===== config.mk =====
export PLATFORM = asap7
export DESIGN_NAME = decode_fetch_queue_flat
export DESIGN_NICKNAME = d
export VERILOG_FILES = /design/src/rtl/decode_fetch_queue_pkg.sv /design/src/rtl/decode_fetch_queue_if.sv /design/src/rtl/decode_fetch_queue_dq_predecode.sv /design/src/rtl/decode_fetch_queue.sv /design/src/flat_wrapper.sv
export SDC_FILE = /design/constraint.sdc
export NUM_CORES = 1
export LEC_CHECK = 0
export ABC_AREA = 0
export ABC_CLOCK_PERIOD_IN_PS = 378
export CORE_AREA = 1 1 26 26.2
export CORNER = TC
export CTS_CLUSTER_SIZE = 24
export DETAILED_ROUTE_END_ITERATION = 12
export DIE_AREA = 0 0 27 27.2
export DONT_BUFFER_PORTS = 1
export PLACE_DENSITY = 0.76
export SLEW_MARGIN = 20
export SYNTH_ARGS = -nofsm -noshare
export SYNTH_HDL_FRONTEND = slang
export SYNTH_SLANG_ARGS = --single-unit

===== constraint.sdc =====
# times in ps, capacitances in fF
create_clock -name clock_i -period 378 [get_ports clock_i]
set_clock_uncertainty 15 [all_clocks]
set_input_delay 113.4 -clock clock_i [delete_from_list [all_inputs] [get_ports clock_i]]
set_output_delay 113.4 -clock clock_i [all_outputs]
set_load 2 [all_outputs]

===== src/rtl/decode_fetch_queue_pkg.sv =====
// Shared decode constants: DQ-form opcodes, sub-opcodes and default widths.
// Latency: n/a (constants only).
// Backpressure: n/a.
package decode_fetch_queue_pkg;

  localparam int DEFAULT_INSTRUCTION_WIDTH = 32;
  localparam int DEFAULT_ADDR_WIDTH        = 64;
  localparam int DEFAULT_OPCODE_WIDTH      = 6;
  localparam int DEFAULT_DEPTH             = 4;

  // Primary opcodes that carry DQ-form loads/stores
  localparam logic [5:0] OPC_DQ_LOAD = 6'd56;
  localparam logic [5:0] OPC_DQ_EXT  = 6'd61;

  // Sub-opcode values in bits [29:31] that select DQ form under OPC_DQ_EXT
  localparam logic [2:0] DQ_XO_A = 3'd1;
  localparam logic [2:0] DQ_XO_B = 3'd2;

endpackage


===== src/rtl/decode_fetch_queue_if.sv =====
// Fetch-to-decode queue bus: fetch offer, fetch stall, decode presentation.
// Latency: n/a (wiring only).
// Backpressure: stall_o toward fetch, stall_i from the format decoders.
interface decode_fetch_queue_if #(
  parameter int instructionWidth = 32,
  parameter int addrWidth        = 64
);
  logic                        flush_i;
  logic                        enable_i;
  logic [0:instructionWidth-1] instruction_i;
  logic [0:addrWidth-1]        address_i;
  logic                        stall_o;
  logic                        stall_i;
  logic [0:instructionWidth-1] instruction_o;
  logic [0:addrWidth-1]        address_o;
  logic                        isDQ_o;
  logic                        enable_o;

  // Queue side
  modport slave (
    input  flush_i, enable_i, instruction_i, address_i, stall_i,
    output stall_o, instruction_o, address_o, isDQ_o, enable_o
  );

  // Fetch/decode environment side
  modport master (
    output flush_i, enable_i, instruction_i, address_i, stall_i,
    input  stall_o, instruction_o, address_o, isDQ_o, enable_o
  );
endinterface


===== src/rtl/decode_fetch_queue_dq_predecode.sv =====
// Tags DQ-form loads/stores from the primary opcode and low sub-opcode bits.
// Latency: combinational.
// Backpressure: none.
module dq_predecode
  import decode_fetch_queue_pkg::*;
#(
  parameter int instructionWidth = DEFAULT_INSTRUCTION_WIDTH,
  parameter int opcodeWidth      = DEFAULT_OPCODE_WIDTH
) (
  input  logic [0:instructionWidth-1] i_instruction,
  output logic                        o_isDQ
);
  logic [0:opcodeWidth-1] w_opcode;
  logic [0:2]             w_xo;

  assign w_opcode = i_instruction[0:opcodeWidth-1];
  assign w_xo     = i_instruction[instructionWidth-3:instructionWidth-1];

  // Opcode 56 is always DQ; opcode 61 only for the two DQ sub-opcodes
  always_comb begin
    o_isDQ = 1'b0;
    if (w_opcode == opcodeWidth'(OPC_DQ_LOAD)) begin
      o_isDQ = 1'b1;
    end else if (w_opcode == opcodeWidth'(OPC_DQ_EXT)) begin
      o_isDQ = (w_xo == DQ_XO_A) || (w_xo == DQ_XO_B);
    end
  end
endmodule


===== src/rtl/decode_fetch_queue.sv =====
// Circular instruction queue between fetch and the format decoders, predecodes isDQ.
// Latency: one edge from head-of-queue to registered presentation; no bypass.
// Backpressure: stall_o when full (offers dropped); stall_i freezes outputs.
module decode_fetch_queue
  import decode_fetch_queue_pkg::*;
#(
  parameter int instructionWidth = DEFAULT_INSTRUCTION_WIDTH,
  parameter int addrWidth        = DEFAULT_ADDR_WIDTH,
  parameter int opcodeWidth      = DEFAULT_OPCODE_WIDTH,
  parameter int depth            = DEFAULT_DEPTH
) (
  input logic                 clock_i,
  input logic                 reset_i,
  decode_fetch_queue_if.slave bus
);
  localparam int PTR_W = $clog2(depth);
  localparam int CNT_W = PTR_W + 1;
  localparam logic [CNT_W-1:0] FULL_CNT = CNT_W'(depth);

  // Storage, intentionally without reset
  logic [0:instructionWidth-1] r_mem_instr [depth];
  logic [0:addrWidth-1]        r_mem_addr  [depth];
  logic                        r_mem_dq    [depth];

  logic [PTR_W-1:0]            r_head;
  logic [PTR_W-1:0]            r_tail;
  logic [CNT_W-1:0]            r_count;

  logic [0:instructionWidth-1] r_instruction;
  logic [0:addrWidth-1]        r_address;
  logic                        r_isDQ;
  logic                        r_enable;

  logic w_full;
  logic w_push;
  logic w_pop;
  logic w_isDQ;

  dq_predecode #(
    .instructionWidth (instructionWidth),
    .opcodeWidth      (opcodeWidth)
  ) u_dq_predecode (
    .i_instruction (bus.instruction_i),
    .o_isDQ        (w_isDQ)
  );

  // Full is judged on the pre-edge count, so a same-edge pop never frees a slot for the offer
  assign w_full = (r_count == FULL_CNT);
  assign w_push = bus.enable_i && !w_full && !bus.flush_i;
  assign w_pop  = !bus.stall_i && (r_count != '0) && !bus.flush_i;

  assign bus.stall_o       = w_full;
  assign bus.instruction_o = r_instruction;
  assign bus.address_o     = r_address;
  assign bus.isDQ_o        = r_isDQ;
  assign bus.enable_o      = r_enable;

  // Write the offered entry, with its predecode tag, at the tail
  always_ff @(posedge clock_i) begin
    if (w_push && !reset_i) begin
      r_mem_instr[r_tail] <= bus.instruction_i;
      r_mem_addr[r_tail]  <= bus.address_i;
      r_mem_dq[r_tail]    <= w_isDQ;
    end
  end

  // Pointer/count bookkeeping and registered presentation of the head entry
  always_ff @(posedge clock_i) begin
    if (reset_i) begin
      r_head        <= '0;
      r_tail        <= '0;
      r_count       <= '0;
      r_enable      <= 1'b0;
      r_instruction <= '0;
      r_address     <= '0;
      r_isDQ        <= 1'b0;
    end else if (bus.flush_i) begin
      r_head   <= '0;
      r_tail   <= '0;
      r_count  <= '0;
      r_enable <= 1'b0;
    end else begin
      if (w_push) begin
        r_tail <= r_tail + 1'b1;
      end
      if (w_pop) begin
        r_head        <= r_head + 1'b1;
        r_instruction <= r_mem_instr[r_head];
        r_address     <= r_mem_addr[r_head];
        r_isDQ        <= r_mem_dq[r_head];
        r_enable      <= 1'b1;
      end else if (!bus.stall_i) begin
        r_enable <= 1'b0;
      end
      if (w_push && !w_pop) begin
        r_count <= r_count + 1'b1;
      end else if (!w_push && w_pop) begin
        r_count <= r_count - 1'b1;
      end
    end
  end
endmodule


===== src/flat_wrapper.sv =====
// flat-port wrapper written by rule: the top's interface ports become plain ports
module decode_fetch_queue_flat import decode_fetch_queue_pkg::*;
#(
  parameter int instructionWidth = DEFAULT_INSTRUCTION_WIDTH,
  parameter int addrWidth        = DEFAULT_ADDR_WIDTH,
  parameter int opcodeWidth      = DEFAULT_OPCODE_WIDTH,
  parameter int depth            = DEFAULT_DEPTH
)
  (clock_i, reset_i, bus_flush_i, bus_enable_i, bus_instruction_i, bus_address_i, bus_stall_i, bus_stall_o, bus_instruction_o, bus_address_o, bus_isDQ_o, bus_enable_o);
  decode_fetch_queue_if #(.instructionWidth(instructionWidth), .addrWidth(addrWidth)) bus_i ();
  input logic clock_i;
  input logic reset_i;
  input wire logic [$bits(bus_i.flush_i)-1:0] bus_flush_i;
  input wire logic [$bits(bus_i.enable_i)-1:0] bus_enable_i;
  input wire logic [$bits(bus_i.instruction_i)-1:0] bus_instruction_i;
  input wire logic [$bits(bus_i.address_i)-1:0] bus_address_i;
  input wire logic [$bits(bus_i.stall_i)-1:0] bus_stall_i;
  output wire logic [$bits(bus_i.stall_o)-1:0] bus_stall_o;
  output wire logic [$bits(bus_i.instruction_o)-1:0] bus_instruction_o;
  output wire logic [$bits(bus_i.address_o)-1:0] bus_address_o;
  output wire logic [$bits(bus_i.isDQ_o)-1:0] bus_isDQ_o;
  output wire logic [$bits(bus_i.enable_o)-1:0] bus_enable_o;
  assign bus_i.flush_i = bus_flush_i;
  assign bus_i.enable_i = bus_enable_i;
  assign bus_i.instruction_i = bus_instruction_i;
  assign bus_i.address_i = bus_address_i;
  assign bus_i.stall_i = bus_stall_i;
  assign bus_stall_o = bus_i.stall_o;
  assign bus_instruction_o = bus_i.instruction_o;
  assign bus_address_o = bus_i.address_o;
  assign bus_isDQ_o = bus_i.isDQ_o;
  assign bus_enable_o = bus_i.enable_o;
  decode_fetch_queue #(.instructionWidth(instructionWidth), .addrWidth(addrWidth), .opcodeWidth(opcodeWidth), .depth(depth)) u_core (.clock_i(clock_i), .reset_i(reset_i), .bus(bus_i));
endmodule

**Yosys cells after proc, flatten, opt, wreduce, memory -nomap -nowiden**

Memories as Yosys holds them, arrays and structs flattened. A register that Yosys moved wholly into a read port is not among the register bits.
Cells that the tools add are included.

- Bits in registers: 8
- Bits in writable memories: 388
- Input bits: 101
- Output and inout port bits: 99
- Word-level logic and storage cells: 44
- Memories: 3

Memory list:

| memory | words | bits a word | read ports | clocked after memory_dff | write ports | RTL line | source |
|---|---|---|---|---|---|---|---|
| u_core.r_mem_addr | 4 | 64 | 1 | 1 | 1 | decode_fetch_queue.sv:22 | `logic [0:addrWidth-1] r_mem_addr [depth];` |
| u_core.r_mem_instr | 4 | 32 | 1 | 1 | 1 | decode_fetch_queue.sv:21 | `logic [0:instructionWidth-1] r_mem_instr [depth];` |
| u_core.r_mem_dq | 4 | 1 | 1 | 1 | 1 | decode_fetch_queue.sv:23 | `logic r_mem_dq [depth];` |

- Add/subtract/negate cells: 4
- Equal/unequal tests: 6
- Multiplexer cells: 8
- Bitwise gates (word level): 1
- Reduce and logical (&&, ||, !) cells: 18

Operators by type and width:

| kind | count |
|---|---|
| $eq 6x6->1 const B | 2 |
| $logic_and 1x1->1 | 7 |
| $logic_not 1->1 | 6 |
| $mux 1 | 6 |
| $mux 3 | 2 |
| $add 2x1->2 const B | 2 |
| $add 3x1->3 const B | 1 |
| $eq 3x1->1 const B | 1 |
| $eq 3x2->1 const B | 1 |
| $eq 3x3->1 const B | 1 |
| $reduce_bool 3->1 | 1 |
| $sub 3x1->3 const B | 1 |
| $ne 2x1->1 const B | 1 |
| $reduce_and 2->1 | 1 |
| $reduce_bool 2->1 | 1 |
| $reduce_or 2->1 | 1 |
| $logic_or 1x1->1 | 1 |
| $not 1->1 | 1 |

**Depth between registers and ports, before layout**

Gate-level depths: netlist of the first run.

- Word-level depth: 8
- Gate-level depth with buffers: 9
- Depth with buffers taken out: 5

**By module**

Synthesis of the first run repeated with hierarchy kept, for this count alone.

- Cells, all modules: 2,380
- Area total of the unflattened synthesis: 321.037 um2

Modules (own cells, without submodules):

| module | instances | cells an instance | area an instance (um2) | sequential area each (um2) |
|---|---|---|---|---|
| decode_fetch_queue | 1 | 2,373 | 320.381 | 143.759 |
| dq_predecode | 1 | 7 | 0.656 | 0.000 |

**Least setup slack after synthesis of the first run**

Ideal clock, no wire load.

- Path type: input to register
- Start point: input port bus_flush_i
- End point: memory u_core.r_mem_instr[0][15] (netlist name)
- Setup time: 19.8 ps
- Data arrival time: 297.8 ps
- Data required time: 343.2 ps
- Setup slack: 45.3 ps
- Cell stages on the path: 8
- Buffers on the path: 4
- Cell sequence: BUFx6f > INVx2 > OA211x2 > AND4x1 > BUFx6f > BUFx12f > BUFx3 > AO21x1

- Cells in the longest elaborated chain, start to end: 5

RTL lines:

| element | RTL line | source |
|---|---|---|
| start: declaration | flat_wrapper.sv:13 | `input wire logic [$bits(bus_i.flush_i)-1:0] bus_flush_i;` |
| $logic_not 1->1 | decode_fetch_queue.sv:49 | `assign w_push = bus.enable_i && !w_full && !bus.flush_i;` |
| $logic_and 1x1->1 | decode_fetch_queue.sv:49 |  |
| $logic_and 1x1->1 | decode_fetch_queue.sv:60 | `if (w_push && !reset_i) begin` |
| $mux 1 | decode_fetch_queue.sv:60 |  |
| $mux 1 (not written as such) | decode_fetch_queue.sv:61 | `r_mem_instr[r_tail] <= bus.instruction_i;` |
| end: declaration | decode_fetch_queue.sv:21 |  |

Every way passes these cells.

**Worst setup path after layout of the first run**

- Start point: register u_core.r_count[0]
- End point: memory u_core.r_mem_addr[0][6] (netlist name)

- Cells in the longest elaborated chain, start to end: 7

RTL lines:

| element | RTL line | source |
|---|---|---|
| start: declaration | decode_fetch_queue.sv:27 | `logic [CNT_W-1:0] r_count;` |
| start signal: assignment | decode_fetch_queue.sv:96 | `r_count <= r_count + 1'b1;` |
| start signal: assignment | decode_fetch_queue.sv:98 | `r_count <= r_count - 1'b1;` |
| $eq 3x3->1 | decode_fetch_queue.sv:48 | `assign w_full = (r_count == FULL_CNT);` |
| $logic_not 1->1 | decode_fetch_queue.sv:49 |  |
| $logic_and 1x1->1 (2 in series) | decode_fetch_queue.sv:49 |  |
| $logic_and 1x1->1 | decode_fetch_queue.sv:60 |  |
| $mux 1 | decode_fetch_queue.sv:60 |  |
| $mux 1 (not written as such) | decode_fetch_queue.sv:62 | `r_mem_addr[r_tail] <= bus.address_i;` |
| end: declaration | decode_fetch_queue.sv:22 |  |

Every way passes these cells.

==> results of run 1 <==
==> repair_timing <==
item | in CTS | in global routing
endpoints found under the hold margin | 85 | 66
gates resized for setup | 0 | 0
setup buffers | 0 | 0
hold buffers | 35 | 46
==> metrics by stage <==
stage               worst slack [ps]    util  power [W]  area [µm²]
finish                        -10.83  0.5213   0.003529       326.6
CTS                            18.86  0.5160   0.003528       323.2
global route                  -11.07  0.5213   0.003608       326.6
global placement               34.29  0.4930   0.002401       308.8
floorplan                      45.32       -   0.002383       314.7
detailed placement             30.80  0.4930   0.002413       308.8
==> flip-flops by register name (all words and copies together) (netlist names) <==
name	count
u_core.r_mem_addr	256
u_core.r_count	3
u_core.bus.enable_o	1
u_core.r_tail	2
u_core.r_head	2
u_core.bus.isDQ_o	1
u_core.bus.address_o	64
u_core.r_mem_dq	4
u_core.bus.instruction_o	32
u_core.r_mem_instr	128
==> cells in the mapped netlist (7+ instances only) <==
master	n
BUFx6f_ASAP7_75t_R	10
AO21x2_ASAP7_75t_R	140
AND2x2_ASAP7_75t_R	7
AO21x1_ASAP7_75t_R	60
DFFHQNx1_ASAP7_75t_R	493
NOR2x1_ASAP7_75t_R	201
OA21x2_ASAP7_75t_R	191
BUFx12f_ASAP7_75t_R	32
BUFx2_ASAP7_75t_R	94
INVx1_ASAP7_75t_R	304
NAND2x1_ASAP7_75t_R	387
BUFx3_ASAP7_75t_R	48
OR3x1_ASAP7_75t_R	100
OA211x2_ASAP7_75t_R	293
==> power by group through the flow <==
stage / clock (W) / combinational (W) / sequential (W)
finish: 0.00115 / 0.000476 / 0.00191
global route: 0.00119 / 0.000501 / 0.00191
CTS: 0.00115 / 0.000465 / 0.00191
detailed placement: 0 / 0.000453 / 0.00196
global placement: 0 / 0.000443 / 0.00196
floorplan: 0 / 0.000434 / 0.00195
==> how the worst min path moves through the flow <==
stage | end | depth (start not counted) | slack [ps]
global placement | u_core.r_mem_dq[3] | 2 | 50
global route | u_core.r_mem_instr[1][13] | 1 | 0.007
detailed placement | u_core.r_mem_dq[1] | 2 | 50
finish | u_core.r_mem_addr[0][17] | 1 | 4
floorplan | u_core.r_mem_instr[3][27] | 2 | 48
CTS | u_core.r_mem_instr[3][24] | 1 | 0.1
==> logic make-up (layout without fill, tap and decap cells) <==
family                    count (synthesis)  after routing  synth area share
AOI/OAI and AO/OA                       687            687            0.2341
and+or+nand+nor                         709            709            0.1978
DFF                                     493            493            0.4568
buffers and inverters                   489            506            0.1089
xor gates and xnor gates                  5              5          0.002548
==> area by class of cell <==
cell class | instances | area share
clock inverter | 9 | 0.003750
timing repair buffer | 152 | 0.04710
clock buffer | 40 | 0.03259
inverter | 305 | 0.04098
sequential | 493 | 0.4404
multi-input combinational | 1401 | 0.4186
tap | 186 | 0.01661
==> routing by layer <==
| metal | global-route usage | share of wire | up-vias |
|---|---|---|---|
| M1 | - | - | 7777 |
| M2 | 0.2192 | 0.39 | 10680 |
| M3 | 0.1888 | 0.47 | 1076 |
| M4 | 0.02811 | 0.11 | 154 |
| M5 | 0.02093 | 0.033 | 0 |
| M6 | 0 | 0 | 0 |
| M7 | 0 | 0 | - |
==> impl_summary.md, run 1 <==
Run status
The run finished, with violations left. The final reports fail on setup timing.

Worst hold path
The worst hold path begins at bus_address_i[17]. The worst min-delay path class is in -> reg.

Placed design
Detailed placement ended at an HPWL of 3838 µm. Including well taps, the total number of placed cells is 2456. The count of input and output buffers is 0.

The congestion estimate from routability-driven global placement came to 0.5513.

Worst setup path
The largest driver fanout on the critical path is 84. Together, buffers and inverters on the worst path number 1. In this run the worst setup path terminates at u_core.r_mem_addr[0][6]. Data on the critical path is required at its endpoint by 452 ps. The kind of capture point of the worst setup path is a flop. The length in cells of the worst reg-to-reg path is 6. The kind of cell with the highest combined delay on the critical path is simple AND/OR/NAND/NOR gates.

The launch point of the worst reg-to-reg path is u_core.r_count[0]. The setup path with the least slack is of type reg -> reg. The worst register-to-register path ends at u_core.r_mem_addr[0][6].

Traced cell by cell, the critical path runs through NAND2x1 > OA211x2 > AND4x1 > BUFx24 > NOR2x1 > AO21x2. The worst register-to-register path has a setup slack of -11 ps. The critical path startpoint is u_core.r_count[0]. The delay of the slowest critical-path stage is 69 ps. The critical path runs through a total of 6 cells.

The critical path arrival is 463 ps. Among all stages on the critical path, the largest delay is contributed by DFFHQNx1_ASAP7_75t_R. The launching element type of the critical path is a flop.

Power
The analysis attributes to net switching a power of 0.0008349 W. The internal power of the cells is 0.002694 W. The share of power burned in combinational logic is 0.135. Power spread over the standard cell area amounts to 10810 mW/mm². The share of total power dissipated in the clock network is 0.325. Of the total power, registers draw 0.540. The maximum ir drop on the vdd rail is 4.651 mV. The analysis attributes to cell leakage a power of approximately 310 nW. Of the total power, the share spent switching nets is 0.2366.

Synthesis
The mapped netlist covers 314.7 µm². The share of synthesized area in the top cell type comes to 0.4568. The number of nets produced by synthesis is 2484. Synthesis produced a netlist whose cell count is 2383.

The fraction of registers with async set/reset is 0. The most frequently used flop master after synthesis is DFFHQNx1_ASAP7_75t_R. Synthesis instantiated 24 different standard cells from the library. The number of warning messages in the yosys log is 1.

The share of the Yosys chip area taken by registers is 0.4568. Dividing the synthesized area by the synthesized cell count gives 0.1321 µm². By area the synthesized netlist is led by DFFHQNx1_ASAP7_75t_R (46%), OA211x2_ASAP7_75t_R (11%), NAND2x1_ASAP7_75t_R (11%). The biggest area contributor in the post-synthesis netlist is DFFHQNx1_ASAP7_75t_R. The synthesized design contains around 490 register bits.

Global route
For this run the aggregate overflow at the end of global routing stands at 0. The first global-routing pass estimated about 9200 µm of wire. The maximum number of pins on one net before global-route repair is 175. The all-layer global routing usage is 0.09365. The via count of the first global-routing pass came to 18050.

Cells and area
The sequential cell area is 143.8 µm². Leaving out fill and tap cells, the most frequent cell in the layout is DFFHQNx1_ASAP7_75t_R. Compared with the post-synthesis result, the final layout area differs by 3.766%. For this run, the post-layout net count is 2481. The filler-free cell count of the finished design is 2586. The top cell types in the final layout, fill and taps aside, are DFFHQNx1_ASAP7_75t_R (491), NAND2x1_ASAP7_75t_R (387), INVx1_ASAP7_75t_R (302).

In the final layout, the share of cells above drive strength 1 is 0.3513. The total inserted antenna cells is 0. The total area of multi-input combinational cells is 136.7 µm². The total of fill cells in the finished design is 2916.

Route
Summing over every cut layer, the via total after detailed routing is 19680. For this block, the initial DRC count from the detailed router was approximately 430. The wire length on M3 is 2816 µm. After detailed routing, the number of remaining DRC violations is 0.

The remaining antenna violation count after routing is 0. For this block, wires on M2 add up to 2329 µm. The routed design has 5993 µm of wire. The wire length on M4 is ~650 µm. The ratio of routed vias to standard cells is 7.611. The first-pass iteration count of the detailed router is 4. After detailed routing, the average wire length per cell comes to 2.317 µm.

STA
The worst-case headroom to the max-slew limit is 0.2185. The number of slew-limit violations in the final report is 0. The final total negative setup slack is -72.27 ps. The final number of setup-violating endpoints is 10. The slew at the pin closest to its max-slew limit is 250.1 ps. The tightest hold path in the finished design has a slack of 4.458 ps.

The shortest clock period the worst path allows after layout is 388.8 ps. In the finished design, the share of the clock period the worst path needs comes to 1.029. After layout, the worst setup slack is -10.83 ps. For this run, the top clock speed supported by timing is 2.572 GHz. The number of endpoints with negative hold slack in the final report is 0.

CTS
The clock transition at the registers of the reported paths is 22 ps. TritonCTS built the clock tree. The longest clock path from root to sink contains 3 buffers. The total clock buffers created by CTS is 27. CTS placed an instance of BUFx8_ASAP7_75t_R at the clock tree root. The total clock sinks is 493. In this run the number of H-tree levels came out at 1. The later pin in the worst-skew pair is clocked with a latency of 99 ps.

Job
The tool flagged a number of max-cap violations equal to 0.

Floorplan
The die covers approximately 730 µm². The starting density of the core is 0.5024. The core area is 626.4 µm².

In this run the vertical extent of the chip is 27.20 µm. In this run the count of I/O pins placed on the die edge is 200. In this run the horizontal extent of the chip is 27 µm. Row generation in the floorplan step produced 93 rows.
Power figures use the tool's default switching activity.
==> run 2, diff against run 1 <==
GPL_TIMING_DRIVEN = 0   (was default)
==> impl_summary.md, run 2 (synthesized netlist as in run 1, its figures left out) <==
Route
Detailed routing placed a total of 984 µm of wire on M4. The detailed router finished its first iteration with 434 violations. In this run the remaining antenna-violating nets after routing total 0. The detailed router put a total of 2823 µm of wire on M2. The final layout contains routed wiring with a total length of 7885 µm. In the routed layout, each cell is associated on average with a via count of around 8.0. The routed layout has 21520 vias. The wire length on M3 is between 3000 and 4000 µm. The remaining routing DRC violations is 0. The first-pass iteration count of the detailed router is 4. Dividing the detail-routed wire length by the instance count gives a little under 3 µm.

Global route
In the global route stage, overall resource usage came out at 0.1229. The via count of the first global-routing pass is 19020. The remaining global-route overflow is 0. The first global-routing pass estimated 11190 µm of wire. Entering global routing, the biggest net connects 25 pins.

Placed design
The estimated wirelength of the detail-placed design is 5504 µm. The worst setup timing slack at the placement stage is -13.77 ps. The congestion estimate from routability-driven global placement came to 0.5851. The count of input and output buffers is 0.

Worst setup path
The number of buffers and inverters on the critical path is 2. The launch point of the worst reg-to-reg path is u_core.r_count[1]. The kind of cell with the highest combined delay on the critical path is simple AND/OR/NAND/NOR gates.

Counting cells, the worst reg-to-reg path comes to 5. The delay of the slowest critical-path stage is 78 ps. The worst setup path is launched from a flop.

In this run the worst setup path terminates at u_core.bus.address_o[45]. In this run the worst path has a maximum fanout of 10. The critical path starts at u_core.r_count[1]. The critical path in this run is classified as reg -> reg. The total stage count of the critical path is 5. The critical path goes through AND3x1 > NOR3x1 > BUFx2 > BUFx2 > OA211x2.

The cell with the largest stage delay on the worst path is NOR3x1_ASAP7_75t_R. The cell that appears most often on the critical path is BUFx2_ASAP7_75t_R. The kind of capture point of the worst setup path is a flop.

The critical path arrival is between 400 and 500 ps. The endpoint identified for the worst register-to-register timing path is u_core.bus.address_o[45]. The internal reg-to-reg setup slack is about 10 ps. The worst endpoint required time is 445 ps.

Floorplan
The initial utilization of the core area, before any placement, comes to 0.5024. The core area is 626.4 µm². The number of ports placed on the die boundary is 200.

The floorplan step set the die height to 27.20 µm. The die is 27 µm wide. Row generation in the floorplan step produced 93 rows. The die covers 734.4 µm².

CTS
The clock root buffer is BUFx8_ASAP7_75t_R. Hold repair after CTS inserted 11 buffers. The clock passes through at most 3 buffers.

In this run, CTS created clock tree buffers numbering 27. The insertion delay of the later-clocked pin in the worst-skew pair is 101 ps. The H-tree depth is 1. In this run the post-CTS setup repair buffer count came out at 0. The number of gates resized after CTS was 0.

After clock tree synthesis, the clock-pin slew on the worst setup and hold paths is 19 ps. The CTS tree is built. The total clock sinks is between 400 and 500.

STA
Setup violations remaining at the end of the flow were counted as 0. The number of endpoints with negative hold slack in the final report was 0. The maximum frequency from static timing analysis is 2.718 GHz.

For the final routed database, the setup TNS stands at 0 ps. Setup repair after global routing left no endpoint under its margin. The worst path in the final design needs a cycle of 367.9 ps, including I/O delays and setup. The number of slew-limit violations in the final report was 0. The slew at the pin closest to its max-slew limit is 185.1 ps.

In this run the tightest slew margin relative to its limit is 0.4215. The worst setup margin is 10.10 ps. Of the available clock period, the critical path in the final layout requires 0.9733.

Run status
The run finished with clean final reports.

Cells and area
The register with the most flip-flops in the layout has 256 of them. The fraction of layout instances using a drive strength above 1 is 0.3731. The final net count is 2572. In the layout the commonest cells are DFFHQNx1_ASAP7_75t_R (493), NAND2x1_ASAP7_75t_R (387), INVx1_ASAP7_75t_R (304). From synthesis to final layout, the design area changed by 6.847%. u_core.r_mem_addr holds more flip-flops than any other register. The library cell used most frequently in the layout, excluding fill and tap cells, is DFFHQNx1_ASAP7_75t_R. The total inserted antenna cells is 0.

Measured on the finished design, the core utilization comes to 0.5368.

Worst hold path
The worst hold path belongs to the class in -> reg.

Power
The maximum ir drop on the vdd rail is 4.224 mV. Power spread over the standard cell area amounts to 10620 mW/mm². The total power is ~0.0036 W.

The leakage power is 337.7 nW.

Job
The max-cap check violation count is 0.
[run 2: cell types whose count changed in the layout (fill, tap and decap cells not counted), sizes merged]
cell / previous run / this run
BUF: 192 / 286
CKINVDC: 2 / 0
INV: 312 / 310
[run 2: stage by stage]
stage / hold slack, ps / std cells / instance area, µm²
after floorplan: 48.34 / 2383 / 314.7
after global placement: 50.24 / 2569 / 320.2
after detailed placement: 50.04 / 2569 / 320.2
after CTS: 0.004496 / 2628 / 332.8
after global routing: 0.01343 / 2676 / 336.3
final: 3.364 / 2676 / 336.3
[run 2: area by class of cell]
cell class	count	area [µm²]
Buffer	184	20.91
Clock buffer	43	11.36
Clock inverter	5	0.4666
Fill cell	3051	290.2
Inverter	305	13.36
Multi-Input combinational cell	1401	136.7
Sequential cell	493	143.8
Tap cell	186	5.424
Timing Repair Buffer	59	4.301
[run 2: how the worst min path moves through the flow]
stage                              startpoint                        end  cells past startpoint
floorplan           u_core.r_mem_instr[3][27]  u_core.r_mem_instr[3][27]                      2
global placement     u_core.r_mem_addr[1][30]   u_core.r_mem_addr[1][30]                      2
CTS                         bus_address_i[40]   u_core.r_mem_addr[0][40]                      1
detailed placement   u_core.r_mem_addr[3][44]   u_core.r_mem_addr[3][44]                      2
finish                  bus_instruction_i[18]  u_core.r_mem_instr[2][18]                      1
global route            bus_instruction_i[18]  u_core.r_mem_instr[2][18]                      1
[run 2: power breakdown]
group | internal [W] | total (W) | leakage [nW] | switching, W
logic | 0.000311 | 0.000486 | 211 | 0.000175
registers | 0.00179 | 0.00191 | 109 | 0.000122
clock network | 0.000635 | 0.00118 | 18.1 | 0.000543
[run 2: routing by layer]
layer,global-route usage,part of all wire
M2,0.2758,0.36
M3,0.2454,0.47
M4,0.04371,0.12
M5,0.03655,0.044
M6,0,0.0011
M7,0,0
